File: src/rtl/lsu_scheduler_if.sv
// Handshake bundle between the LSU scheduler and its dispatch, lsu and CDB neighbours.
// The scheduler uses the slave modport; the surrounding logic uses the master modport.
interface lsu_scheduler_if #(
  parameter int TAG_W = 4
);
  logic             alloc_valid;
  logic             alloc_ready;
  logic [2:0]       alloc_op;
  logic [31:0]      alloc_base;
  logic [31:0]      alloc_offset;
  logic [31:0]      alloc_sdata;
  logic [TAG_W-1:0] alloc_tag;
  logic             flush;
  logic             lsu_mem_req;
  logic [2:0]       lsu_mem_op;
  logic [31:0]      lsu_base_addr;
  logic [31:0]      lsu_offset;
  logic [31:0]      lsu_store_data;
  logic             lsu_ready;
  logic [31:0]      lsu_load_data;
  logic             cdb_valid;
  logic [TAG_W-1:0] cdb_tag;
  logic [31:0]      cdb_data;
  logic             cdb_grant;
  logic             store_done;

  modport master (
    output alloc_valid, alloc_op, alloc_base, alloc_offset, alloc_sdata, alloc_tag, flush,
    output lsu_ready, lsu_load_data, cdb_grant,
    input  alloc_ready, lsu_mem_req, lsu_mem_op, lsu_base_addr, lsu_offset, lsu_store_data,
    input  cdb_valid, cdb_tag, cdb_data, store_done
  );

  modport slave (
    input  alloc_valid, alloc_op, alloc_base, alloc_offset, alloc_sdata, alloc_tag, flush,
    input  lsu_ready, lsu_load_data, cdb_grant,
    output alloc_ready, lsu_mem_req, lsu_mem_op, lsu_base_addr, lsu_offset, lsu_store_data,
    output cdb_valid, cdb_tag, cdb_data, store_done
  );
endinterface

File: src/rtl/lsu_scheduler.sv
// In-order memory-op queue feeding the lsu one op at a time; load results go out on the CDB.
// Latency: enqueue->lsu_mem_req 1 cycle, load data MEM_LAT cycles after lsu acceptance, then CDB.
// Backpressure: alloc_ready drops when full; lsu_ready and cdb_grant stall the FSM. Stats: LSU_SCHED_STATS_EN.
module lsu_scheduler #(
  parameter int DEPTH   = 4,
  parameter int TAG_W   = 4,
  parameter int MEM_LAT = 2
) (
  input  logic          clk,
  input  logic          rst,
  lsu_scheduler_if.slave bus
`ifdef LSU_SCHED_STATS_EN
  ,
  output logic [31:0]   stat_loads,
  output logic [31:0]   stat_stores,
  output logic [31:0]   stat_stall
`endif
);

  localparam int IDX_W = $clog2(DEPTH);
  localparam int PTR_W = IDX_W + 1;
  localparam int CNT_W = (MEM_LAT > 1) ? $clog2(MEM_LAT) : 1;

  typedef struct packed {
    logic [2:0]       op;
    logic [31:0]      base;
    logic [31:0]      offset;
    logic [31:0]      sdata;
    logic [TAG_W-1:0] tag;
  } entry_t;

  typedef enum logic [1:0] {IDLE, REQ, WAIT, CDB} state_t;

  entry_t           q_mem [DEPTH];
  entry_t           head;
  logic [PTR_W-1:0] wr_ptr, rd_ptr;
  logic             full, empty;
  logic             enq, deq, accept;
  state_t           state, state_nxt;
  logic [CNT_W-1:0] cnt;
  logic [TAG_W-1:0] res_tag;
  logic [31:0]      res_data;
  logic             store_done_q;

  assign head  = q_mem[rd_ptr[IDX_W-1:0]];
  assign empty = (wr_ptr == rd_ptr);
  assign full  = (wr_ptr[IDX_W-1:0] == rd_ptr[IDX_W-1:0]) && (wr_ptr[IDX_W] != rd_ptr[IDX_W]);

  // accept is the raw lsu handshake; a flush still lets the lsu take the op, it just doesn't pop.
  assign accept = (state == REQ) && bus.lsu_ready;
  assign enq    = bus.alloc_valid && bus.alloc_ready && !bus.flush;
  assign deq    = accept && !bus.flush;

  always_ff @(posedge clk) begin
    if (enq) begin
      q_mem[wr_ptr[IDX_W-1:0]] <= '{op: bus.alloc_op, base: bus.alloc_base,
                                    offset: bus.alloc_offset, sdata: bus.alloc_sdata,
                                    tag: bus.alloc_tag};
    end
  end

  always_ff @(posedge clk) begin
    if (rst) begin
      state <= IDLE;
    end else begin
      state <= state_nxt;
    end
  end

  always_comb begin
    state_nxt = state;
    if (bus.flush) begin
      state_nxt = IDLE;
    end else begin
      case (state)
        IDLE: if (!empty || enq) state_nxt = REQ;
        REQ:  if (bus.lsu_ready) state_nxt = head.op[2] ? IDLE : WAIT;
        WAIT: if (cnt == '0) state_nxt = CDB;
        CDB:  if (bus.cdb_grant) state_nxt = IDLE;
        default: state_nxt = IDLE;
      endcase
    end
  end

  always_comb begin
    bus.alloc_ready    = !full && !rst;
    bus.lsu_mem_req    = 1'b0;
    bus.lsu_mem_op     = '0;
    bus.lsu_base_addr  = '0;
    bus.lsu_offset     = '0;
    bus.lsu_store_data = '0;
    bus.cdb_valid      = 1'b0;
    bus.cdb_tag        = '0;
    bus.cdb_data       = '0;
    bus.store_done     = store_done_q;
    if (state == REQ) begin
      bus.lsu_mem_req    = 1'b1;
      bus.lsu_mem_op     = head.op;
      bus.lsu_base_addr  = head.base;
      bus.lsu_offset     = head.offset;
      bus.lsu_store_data = head.sdata;
    end
    if (state == CDB) begin
      bus.cdb_valid = 1'b1;
      bus.cdb_tag   = res_tag;
      bus.cdb_data  = res_data;
    end
  end

  always_ff @(posedge clk) begin
    if (rst) begin
      wr_ptr       <= '0;
      rd_ptr       <= '0;
      cnt          <= '0;
      res_tag      <= '0;
      res_data     <= '0;
      store_done_q <= 1'b0;
    end else begin
      store_done_q <= accept && head.op[2];
      if (bus.flush) begin
        wr_ptr <= '0;
        rd_ptr <= '0;
      end else begin
        if (enq) wr_ptr <= wr_ptr + 1'b1;
        if (deq) rd_ptr <= rd_ptr + 1'b1;
      end
      if (accept && !head.op[2]) begin
        cnt     <= CNT_W'(MEM_LAT - 1);
        res_tag <= head.tag;
      end else if (state == WAIT && cnt != '0) begin
        cnt <= cnt - 1'b1;
      end
      if (state == WAIT && cnt == '0) begin
        res_data <= bus.lsu_load_data;
      end
    end
  end

`ifdef LSU_SCHED_STATS_EN
  // Counters survive flush on purpose; only rst clears them.
  always_ff @(posedge clk) begin
    if (rst) begin
      stat_loads  <= '0;
      stat_stores <= '0;
      stat_stall  <= '0;
    end else begin
      if (accept && head.op[2])  stat_stores <= stat_stores + 1'b1;
      if (accept && !head.op[2]) stat_loads  <= stat_loads + 1'b1;
      if (bus.alloc_valid && !bus.alloc_ready) stat_stall <= stat_stall + 1'b1;
    end
  end
`endif

endmodule

File: src/flat_wrapper.sv
// flat-port wrapper written by rule: the top's interface ports become plain ports
module lsu_scheduler_flat 
#(
  parameter int DEPTH   = 4,
  parameter int TAG_W   = 4,
  parameter int MEM_LAT = 2
)
  (clk, rst, bus_alloc_valid, bus_alloc_op, bus_alloc_base, bus_alloc_offset, bus_alloc_sdata, bus_alloc_tag, bus_flush, bus_lsu_ready, bus_lsu_load_data, bus_cdb_grant, bus_alloc_ready, bus_lsu_mem_req, bus_lsu_mem_op, bus_lsu_base_addr, bus_lsu_offset, bus_lsu_store_data, bus_cdb_valid, bus_cdb_tag, bus_cdb_data, bus_store_done);
  lsu_scheduler_if #(.TAG_W(TAG_W)) bus_i ();
  input  logic clk;
  input  logic rst;
  input wire logic [$bits(bus_i.alloc_valid)-1:0] bus_alloc_valid;
  input wire logic [$bits(bus_i.alloc_op)-1:0] bus_alloc_op;
  input wire logic [$bits(bus_i.alloc_base)-1:0] bus_alloc_base;
  input wire logic [$bits(bus_i.alloc_offset)-1:0] bus_alloc_offset;
  input wire logic [$bits(bus_i.alloc_sdata)-1:0] bus_alloc_sdata;
  input wire logic [$bits(bus_i.alloc_tag)-1:0] bus_alloc_tag;
  input wire logic [$bits(bus_i.flush)-1:0] bus_flush;
  input wire logic [$bits(bus_i.lsu_ready)-1:0] bus_lsu_ready;
  input wire logic [$bits(bus_i.lsu_load_data)-1:0] bus_lsu_load_data;
  input wire logic [$bits(bus_i.cdb_grant)-1:0] bus_cdb_grant;
  output wire logic [$bits(bus_i.alloc_ready)-1:0] bus_alloc_ready;
  output wire logic [$bits(bus_i.lsu_mem_req)-1:0] bus_lsu_mem_req;
  output wire logic [$bits(bus_i.lsu_mem_op)-1:0] bus_lsu_mem_op;
  output wire logic [$bits(bus_i.lsu_base_addr)-1:0] bus_lsu_base_addr;
  output wire logic [$bits(bus_i.lsu_offset)-1:0] bus_lsu_offset;
  output wire logic [$bits(bus_i.lsu_store_data)-1:0] bus_lsu_store_data;
  output wire logic [$bits(bus_i.cdb_valid)-1:0] bus_cdb_valid;
  output wire logic [$bits(bus_i.cdb_tag)-1:0] bus_cdb_tag;
  output wire logic [$bits(bus_i.cdb_data)-1:0] bus_cdb_data;
  output wire logic [$bits(bus_i.store_done)-1:0] bus_store_done;
  assign bus_i.alloc_valid = bus_alloc_valid;
  assign bus_i.alloc_op = bus_alloc_op;
  assign bus_i.alloc_base = bus_alloc_base;
  assign bus_i.alloc_offset = bus_alloc_offset;
  assign bus_i.alloc_sdata = bus_alloc_sdata;
  assign bus_i.alloc_tag = bus_alloc_tag;
  assign bus_i.flush = bus_flush;
  assign bus_i.lsu_ready = bus_lsu_ready;
  assign bus_i.lsu_load_data = bus_lsu_load_data;
  assign bus_i.cdb_grant = bus_cdb_grant;
  assign bus_alloc_ready = bus_i.alloc_ready;
  assign bus_lsu_mem_req = bus_i.lsu_mem_req;
  assign bus_lsu_mem_op = bus_i.lsu_mem_op;
  assign bus_lsu_base_addr = bus_i.lsu_base_addr;
  assign bus_lsu_offset = bus_i.lsu_offset;
  assign bus_lsu_store_data = bus_i.lsu_store_data;
  assign bus_cdb_valid = bus_i.cdb_valid;
  assign bus_cdb_tag = bus_i.cdb_tag;
  assign bus_cdb_data = bus_i.cdb_data;
  assign bus_store_done = bus_i.store_done;
  lsu_scheduler #(.DEPTH(DEPTH), .TAG_W(TAG_W), .MEM_LAT(MEM_LAT)) u_core (.clk(clk), .rst(rst), .bus(bus_i));
endmodule
File: config.mk
export PLATFORM = ihp-sg13g2
export DESIGN_NAME = lsu_scheduler_flat
export DESIGN_NICKNAME = d
export VERILOG_FILES = /design/src/rtl/lsu_scheduler_if.sv /design/src/rtl/lsu_scheduler.sv /design/src/flat_wrapper.sv
export SDC_FILE = /design/constraint.sdc
export NUM_CORES = 1
export LEC_CHECK = 0
export ABC_AREA = 1
export BUFFER_PORTS_ARGS = -buffer_cell sg13g2_buf_2
export CAP_MARGIN = 20
export CORE_AREA = 20 20 306 309
export CTS_CLUSTER_DIAMETER = 40
export DETAILED_ROUTE_END_ITERATION = 6
export DIE_AREA = 0 0 326 329
export PLACE_DENSITY = 0.72
export SYNTH_ARGS = -nofsm -noshare
export SYNTH_HDL_FRONTEND = slang
export SYNTH_SLANG_ARGS = --single-unit
File: constraint.sdc
create_clock -name clk -period 1.5 [get_ports clk]
set_input_delay 0.15 -clock clk [delete_from_list [all_inputs] [get_ports clk]]
set_output_delay 0.15 -clock clk [all_outputs]
set_load 0.05 [all_outputs]
==> flow_summary_export.csv, run 1 <==
group,metric,value,unit
setup_path,critPathMaxStageDelay,0.21,ns
min_path,hp-class,"in2reg",
logic_synthesis,syn_avg_cell_area,16.1,sq um
placement,gp_congestion,0.544,
grt,antenna_found_initial,0,
finish,n_fill_cell,3349,
logic_synthesis,seq_area_frac_synth,55.7,%
cts,clkTransAtPathRegs,0.02,ns
pwr,internal-power,32.7,mW
finish,fin_cells,3686,
setup_path,crit_fanout,8,
routing,drt_first_pass_iters,5,
setup_path,crit_arrival,1.36,ns
pwr,pwr-share-seq,45.3,%
min_path,hold_path_end,"u_core.q_mem[0][82]",
logic_synthesis,yosys.area.top_type,"dfrbpq_1",
grt,grt_overflow,0,
placement,dpl_cell_area,0.0466,sq mm
setup_path,regToRegSetupSlack,0.07,ns
status,violations,"max-fanout violations, negative setup slack",
setup_path,crit_required,1.35,ns
logic_synthesis,netlist_area,0.0405,sq mm
job,maxCapViolCount,0,
routing,drt-wirelength-per-cell,25.1,um
sta,finalCritPeriodShare,101,%
cts,cts.sinks,460,
sta,fin_ws,-0.0145,ns
setup_path,start_kind,"register",
die,initial_core_util,50.0,%
sta,report.final.slew_viol_count,0,
sta,max_slew_margin,91.1,%
sta,timing.final.hold_violations,0,
setup_path,r2r_cells,10,
sta,drv_fanout,1,
routing,vias,20381,
die,die-area,0.107,sq mm
routing,drt-initial-drc-count,1076,
pwr,vdd_ir_drop_max,22700,uV
status,run_status,"finished with violations",
die,ios,280,
sta,fin_worst_skew,0.0150,ns
setup_path,reg2reg_from,"u_core.wr_ptr[1]",
pwr,p_sw,6.72,mW
min_path,worst_hold_path.num_cells,3,
die,core.rowCount,75,
finish,post-route-cell-area,0.0590,sq mm
finish,drive_gt1_share,23.5,%
logic_synthesis,yosysUniqueCellTypes,27,
logic_synthesis,synth_commonest_cells,"dfrbpq_1, o21ai_1, a21oi_1",
sta,rsz0062_at_grt,"yes",
sta,finalSetupViolations,3,
routing,routed_via_density,5.53,
finish,antennaDiodeCount,0,
sta,timing.fmax,660,MHz
grt,grtUsageTotal,10.7,%
pwr,swShare,17.0,%
min_path,hp-start,"bus_alloc_base[14]",
routing,finalWirelength,92700,um
grt,grt_max_degree,17,
logic_synthesis,synth-seq-cells,460,
setup_path,cp-end-kind,"primary output",
cts,cts_buffers,118,
grt,grt_pass1_vias,19819,
setup_path,critPathKind,"reg2out",
pwr,leakage,1960,nW
die,die_w,326,um
placement,place_ws,-0.00276,ns
die,die_h,329,um
logic_synthesis,synthTopCellsByArea,"dfrbpq_1, o21ai_1, a21oi_1",
grt,grt_pass1_wl,137000,um
die,core,0.0810,sq mm
cts,tritoncts,"done",
logic_synthesis,ys_warn_count,1,
pwr,p_clk_share,49.2,%
cts,htreeDepth,4,
logic_synthesis,yosysMostFrequentCell,"dfrbpq_1",
setup_path,path_common_cell,"buf_8",
cts,cts_buffer_depth,3,
setup_path,worstPathCellList,"inv_4, buf_16, buf_8, buf_16, buf_8, nand2b_1, nand3_1, a21oi_2, buf_8",
setup_path,slowest_stage,"dfrbpq_2",
logic_synthesis,yosysTopAreaCellShare,55.7,%
die,nWellTaps,0,
pwr,combPwrFrac,5.5,%
placement,portBuffers,279,
routing,final_antenna_net_count,0,
setup_path,r2r_end,"u_core.q_mem[2][1]",
sta,worst_pin_slew,0.224,ns
cts,worstSkewPairLatency,0.35,ns
sta,period_minus_slack,1.51,ns
cts,root_buffer,"buf_16",
placement,dp_hpwl,63900,um
placement,post-place-cells,3392,
logic_synthesis,syn_inst,2511,
pwr,power_density,668,mW/mm^2
finish,area_delta_synth_final,45.8,%
routing,drcViolationCount,0,
finish,fin_nets,3738,
logic_synthesis,synth-main-ff-cell,"dfrbpq_1",
kinds of logic after synthesis:
group | count (synthesis) | share of synthesized area, %
AOI/OAI and AO/OA | 802 | 18.0
xor gates and xnor gates | 3 | 0.108
buffers and inverters | 451 | 10.2
DFF | 460 | 55.7
muxes | 4 | 0.179
other | 1 | 0.0179
and+or+nand+nor | 790 | 15.8
sequential cells by signal (all words and copies together), names as in the netlist, named ones only:
signal / cells
u_core.bus.store_done: 1
u_core.cnt: 1
u_core.q_mem: 412
u_core.rd_ptr: 3
u_core.res_data: 32
u_core.res_tag: 4
u_core.state: 2
u_core.wr_ptr: 3
cells in the final DEF (no fill, tap or decap):
cell type / n
nand2b_1: 201
a21oi_1: 191
xnor2_1: 1
dfrbpq_1: 457
buf_2: 240
and2_1: 2
tiehi: 460
mux2_1: 4
nor2b_1: 3
nand2_2: 24
dlygate4sd3_1: 59
xor2_1: 2
buf_4: 63
nor2b_2: 1
nor2_2: 5
inv_1: 276
a22oi_1: 1
dfrbpq_2: 3
nand3_1: 100
a21oi_2: 154
nand2_1: 305
buf_8: 174
nand2b_2: 1
inv_2: 22
o21ai_1: 456
nor3_1: 5
inv_4: 16
buf_1: 154
buf_16: 163
nand4_1: 1
nor2_1: 142
final cells by class:
| type | instances | area (sq um) | share of cell area, % |
|---|---|---|---|
| sequential | 460 | 22500 | 38.2 |
| clock buffer | 154 | 6570 | 11.1 |
| clock inverter | 55 | 403 | 0.682 |
| timing repair buffer | 699 | 10100 | 17.1 |
| tie | 460 | 3340 | 5.65 |
| multi-input combinational | 1599 | 14700 | 24.8 |
| inverter | 259 | 1430 | 2.43 |
repair_timing:
action | 4_1_cts | 5_1_grt
resized for setup | 428 | 222
hold buffers | 46 | 13
setup buffers | 2 | 27
pin swaps | 41 | 89
endpoints found under the hold margin | 51 | 37
endpoints found under the setup margin | 101 | 279
critical path: cells and delay by family, from the launching register on:
| family | cells | cell delay [ns] |
|---|---|---|
| and+or+nand+nor | 2 | 0.17 |
| buffers and inverters | 6 | 0.51 |
| AOI/OAI and AO/OA | 1 | 0.13 |
| DFF | 1 | 0.21 |
power groups by stage:
| stage | clock network (mW) | registers, mW | logic [mW] |
|---|---|---|---|
| floorplan | 0 | 17.9 | 1.26 |
| global placement | 0 | 18.0 | 1.64 |
| detailed placement | 0 | 18.0 | 1.69 |
| CTS | 19.5 | 17.9 | 1.99 |
| global route | 20.0 | 17.9 | 2.37 |
| finish | 19.4 | 17.9 | 2.17 |
how the worst max path moves through the flow:
| stage | endpoint | depth (start not counted) |
|---|---|---|
| after floorplan | bus_lsu_store_data[12] | 8 |
| after global placement | u_core.q_mem[1][82] | 9 |
| after detailed placement | bus_lsu_base_addr[2] | 9 |
| after CTS | bus_lsu_base_addr[28] | 9 |
| after global routing | bus_lsu_base_addr[0] | 9 |
| final | bus_lsu_offset[30] | 9 |
through the flow:
stage	setup TNS (ns)	hold WS, ns	total power, mW	util, %
floorplan	0	0.249	19.2	-
global placement	0	0.276	19.6	57.6
detailed placement	-0.00276	0.278	19.7	57.6
CTS	-0.568	0.000210	39.3	70.3
global route	-6.45	0.00311	40.3	72.9
finish	-0.0204	0.0455	39.4	72.9
layer usage:
layer	GRT usage, %	wire (um)	vias up
Metal1	-	-	10352
Metal2	28.2	52000	9432
Metal3	15.7	37000	587
Metal4	0.224	3540	10
Metal5	0	46	-
(Power assumes the default switching activity.)
==> run 2, diff against run 1 <==
Settings changed: CELL_PAD_IN_SITES_DETAIL_PLACEMENT set to 1, CELL_PAD_IN_SITES_GLOBAL_PLACEMENT set to 1, CORE_AREA 20 20 306 309 to 20 20 315 318, CTS_BUF_LIST set to sg13g2_buf_4 sg13g2_buf_8, DIE_AREA 0 0 326 329 to 0 0 335 338, PLACE_DENSITY 0.72 to unset, PLACE_DENSITY_LB_ADDON set to 0.1.
==> flow_summary_export.csv, run 2 (synthesis gave the netlist of run 1 again) <==
group,metric,value,unit
status,run_status,"finished with violations",
status,violations,"max-fanout violations, negative setup slack",
setup_path,critPathKind,"reg2out",
pwr,power,32.1,mW
routing,drt-initial-drc-count,1049,
grt,grt_pass1_vias,21902,
finish,layout_common_cells,"tiehi, o21ai_1, dfrbpq_1",
setup_path,r2r_cells,10,
routing,routed_via_density,5.49,
routing,final_antenna_net_count,0,
pwr,power_density,543,mW/mm^2
pwr,vdd_ir_drop_max,13800,uV
sta,timing.fmax,634,MHz
placement,portBuffers,279,
sta,finalSetupViolations,23,
min_path,worst_hold_path.num_cells,5,
finish,final_common_cell,"tiehi",
finish,largest_register_ffs,412,
die,die_h,338,um
placement,gp_congestion,0.539,
cts,root_buffer,"buf_8",
die,nWellTaps,0,
pwr,internal-power,26.2,mW
sta,period_minus_slack,1.58,ns
cts,clkTransAtPathRegs,0.03,ns
finish,fin_cells,3779,
setup_path,critPathMaxStageDelay,0.21,ns
grt,grt_pass1_wl,156000,um
grt,antenna_found_initial,0,
die,die-area,0.113,sq mm
setup_path,crit_required,1.35,ns
routing,finalWirelength,106000,um
sta,drv_fanout,1,
pwr,p_sw,5.89,mW
setup_path,slowest_stage,"dfrbpq_2",
die,core,0.0869,sq mm
cts,htreeDepth,4,
job,maxCapViolCount,0,
cts,cts_buffers,121,
placement,place_ws,-0.0786,ns
setup_path,cp-end-kind,"primary output",
routing,drt_first_pass_iters,6,
sta,rsz0062_at_grt,"yes",
min_path,hp-class,"in2reg",
finish,n_fill_cell,5429,
grt,grt_max_degree,17,
finish,fin_nets,3834,
pwr,leakage,1830,nW
grt,grt_overflow,0,
pwr,combPwrFrac,7.4,%
placement,post-place-cells,3390,
sta,fin_ws,-0.0777,ns
die,initial_core_util,46.6,%
die,die_w,335,um
sta,max_slew_margin,88.4,%
sta,worst_pin_slew,0.290,ns
sta,finalCritPeriodShare,105,%
cts,cts.sinks,460,
setup_path,start_kind,"register",
pwr,swShare,18.4,%
routing,vias,20736,
cts,cts_buffer_depth,3,
sta,report.final.slew_viol_count,0,
sta,fin_worst_skew,0.0104,ns
grt,grtUsageTotal,11.6,%
setup_path,worstPathCellList,"buf_2, buf_16, buf_4, buf_2, nand2b_1, nand3_1, a21oi_2, buf_8",
routing,drt-wirelength-per-cell,28.1,um
setup_path,path_common_cell,"buf_2",
setup_path,crit_arrival,1.43,ns
finish,antennaDiodeCount,0,
finish,drive_gt1_share,24.9,%
placement,dpl_cell_area,0.0469,sq mm
cts,tritoncts,"done",
finish,post-route-cell-area,0.0590,sq mm
pwr,pwr-share-seq,55.7,%
sta,timing.final.hold_violations,0,
cts,worstSkewPairLatency,0.39,ns
setup_path,crit_fanout,8,
die,ios,280,
die,core.rowCount,78,
pwr,p_clk_share,36.9,%
routing,drcViolationCount,0,
placement,dp_hpwl,70900,um
sta,tns,-0.511,ns
finish,area_delta_synth_final,45.8,%
run 2: cell types whose count changed in the layout (fill, tap and decap cells not counted), sizes merged:
cell | previous run | this run
buf | 794 | 820
dlygate4sd3 | 59 | 121
inv | 314 | 319
run 2: final timing paths:
check	slack [ns]	startpoint	end
max	-0.08	register	bus_lsu_store_data[26]
min	0.04	bus_lsu_ready	u_core.bus.store_done
max reg2reg	0.07	u_core.wr_ptr[2]	u_core.q_mem[0][24]
min reg2reg	0.28	u_core.rd_ptr[2]	u_core.rd_ptr[2]
run 2: area by class of cell:
type | count | area (sq um) | area share, %
flip-flops and latches | 460 | 22600 | 38.2
multi-input cells | 1599 | 14800 | 25.0
repair buffers | 792 | 12900 | 21.9
clock buffers | 149 | 3510 | 5.95
tie cells | 460 | 3340 | 5.65
inverters | 259 | 1440 | 2.44
clock inverters | 60 | 488 | 0.827
run 2: worst max-delay path, delay by kind of cell, from the launching register on:
family / cells / cell delay, ns
buffers and inverters: 5 / 0.50
AND/OR/NAND/NOR: 2 / 0.21
flip-flops: 1 / 0.21
AO/OA/AOI/OAI: 1 / 0.12
run 2: metal layers:
metal / global-route usage, % / vias to the layer above / wire [um]
Metal5: 0 / - / 10
Metal1: - / 10571 / -
Metal2: 31.1 / 9794 / 62100
Metal4: 0.236 / 2 / 2650
Metal3: 16.8 / 369 / 41600
run 2: what timing repair did:
action | CTS | global route
setup endpoints to repair | 163 | 418
gates resized for setup | 552 | 214
pin swaps | 71 | 129
setup buffers | 23 | 38
endpoints found under the hold margin | 336 | 5
hold buffers | 118 | 3
run 2: power groups by stage:
stage               combinational, mW  clock, mW  sequential (mW)
floorplan                        1.26          0             17.9
global placement                 1.66          0             18.0
detailed placement               1.73          0             18.0
CTS                              2.18       11.8             17.9
global route                     2.59       12.5             17.9
finish                           2.37       11.8             17.9
run 2: stage by stage:
step / hold WS, ns / util [%]
after global routing: -0.0151 / 67.9
after detailed placement: 0.279 / 53.9
after CTS: 0.000180 / 65.3
final: 0.0411 / 67.9
after floorplan: 0.249 / -
after global placement: 0.275 / 53.9
==> run 3, diff against run 2 <==
Settings changed: SETUP_SLACK_MARGIN set to 0.05, SLEW_MARGIN set to 30.
==> flow_summary_export.csv, run 3 (synthesis gave the netlist of run 1 again) <==
group,metric,value,unit
finish,fin_util,69.8,%
sta,hold_slack,0.0337,ns
cts,htreeDepth,4,
sta,fin_ws,-0.0614,ns
finish,n_fill_cell,5277,
finish,fin_nets,3850,
routing,final_antenna_net_count,0,
placement,dp_hpwl,70900,um
setup_path,critPathKind,"reg2out",
finish,layout_common_cells,"tiehi, o21ai_1, dfrbpq_1",
grt,antenna_found_initial,0,
sta,tns,-0.496,ns
cts,clkTransAtPathRegs,0.03,ns
sta,max_slew_margin,90.5,%
job,maxCapViolCount,0,
die,die_h,338,um
placement,portBuffers,279,
routing,vias,21647,
status,violations,"max-fanout violations, negative setup slack",
sta,drv_fanout,1,
min_path,hp-class,"in2reg",
setup_path,crit_fanout,8,
sta,timing.fmax,640,MHz
routing,drt-initial-drc-count,1158,
finish,final_common_cell,"tiehi",
finish,drive_gt1_share,26.1,%
setup_path,start_kind,"register",
sta,rsz0062_at_grt,"yes",
cts,worstSkewPairLatency,0.39,ns
pwr,leakage,1780,nW
setup_path,crit_arrival,1.41,ns
pwr,power,32.4,mW
grt,grt_overflow,0,
die,core,0.0869,sq mm
grt,grt_max_degree,17,
sta,worst_pin_slew,0.238,ns
die,die-area,0.113,sq mm
setup_path,cp-end-kind,"primary output",
sta,report.final.slew_viol_count,0,
die,nWellTaps,0,
sta,finalCritPeriodShare,104,%
sta,fin_worst_skew,0.0118,ns
finish,post-route-cell-area,0.0606,sq mm
cts,cts.sinks,460,
setup_path,regToRegSetupSlack,-0.01,ns
routing,drt_first_pass_iters,5,
status,run_status,"finished with violations",
setup_path,crit_required,1.35,ns
routing,drt-wirelength-per-cell,30.6,um
grt,grt_pass1_vias,22041,
sta,period_minus_slack,1.56,ns
sta,timing.final.hold_violations,0,
routing,routed_via_density,5.70,
cts,tritoncts,"done",
routing,finalWirelength,116000,um
grt,grtUsageTotal,11.7,%
grt,grt_pass1_wl,157000,um
finish,antennaDiodeCount,0,
die,core.rowCount,78,
pwr,power_density,534,mW/mm^2
placement,gp_congestion,0.539,
cts,root_buffer,"buf_8",
placement,dpl_cell_area,0.0469,sq mm
die,ios,280,
cts,cts_buffer_depth,3,
finish,area_delta_synth_final,49.7,%
sta,finalSetupViolations,31,
die,initial_core_util,46.6,%
routing,drcViolationCount,0,
finish,largest_register_ffs,412,
pwr,vdd_ir_drop_max,19000,uV
cts,cts_buffers,121,
die,die_w,335,um
[run 3: critical path, stage by stage (launching register included)]
cell      delay [ns]
dfrbpq_2        0.21
inv_4           0.05
buf_16          0.09
buf_16          0.08
buf_16          0.08
buf_16          0.08
buf_1           0.07
o21ai_1         0.14
a21oi_2         0.11
buf_8           0.10
[run 3: final timing paths]
kind	cells past startpoint	endpoint	from
min reg2reg	2	u_core.q_mem[0][36]	u_core.q_mem[0][36]
max reg2reg	11	u_core.q_mem[3][63]	u_core.rd_ptr[1]
max	9	bus_lsu_store_data[23]	register
min	3	u_core.q_mem[3][67]	bus_alloc_offset[31]
[run 3: cell type report]
class | instances | area [sq um] | share of cell area [%]
clock buffers | 149 | 3510 | 5.80
flip-flops and latches | 460 | 22600 | 37.2
multi-input cells | 1599 | 14800 | 24.4
clock inverters | 60 | 488 | 0.805
tie cells | 460 | 3340 | 5.51
inverters | 259 | 1440 | 2.38
repair buffers | 808 | 14500 | 23.9
[run 3: per-layer routing]
| layer | routed length [um] | track usage (%) | vias to the layer above |
|---|---|---|---|
| Metal5 | 0 | 0 | - |
| Metal4 | 3970 | 0.300 | 0 |
| Metal3 | 44300 | 16.9 | 525 |
| Metal2 | 67900 | 31.4 | 10514 |
| Metal1 | - | - | 10608 |
[run 3: report_power, final]
part	total, mW	internal, mW	switching (mW)
combinational	2.57	1.21	1.36
sequential	17.9	17.6	0.290
clock	11.9	7.50	4.44
total	32.4	26.3	6.09
[run 3: timing repair]
action,in CTS,in global routing
cloned,0,0
pin swaps,100,124
endpoints found under the setup margin,258,448
setup buffers,21,58
gates resized for setup,599,334
endpoints found under the hold margin,336,1
hold buffers,118,1
[run 3: per-stage QoR]
stage / setup slack (ns) / cells
2_1_floorplan: 0.0637 / 2970
3_3_place_gp: 0.0232 / 3390
3_5_place_dp: -0.0786 / 3390
4_1_cts: -0.0390 / 3737
5_1_grt: -0.177 / 3795
6_report: -0.0614 / 3795
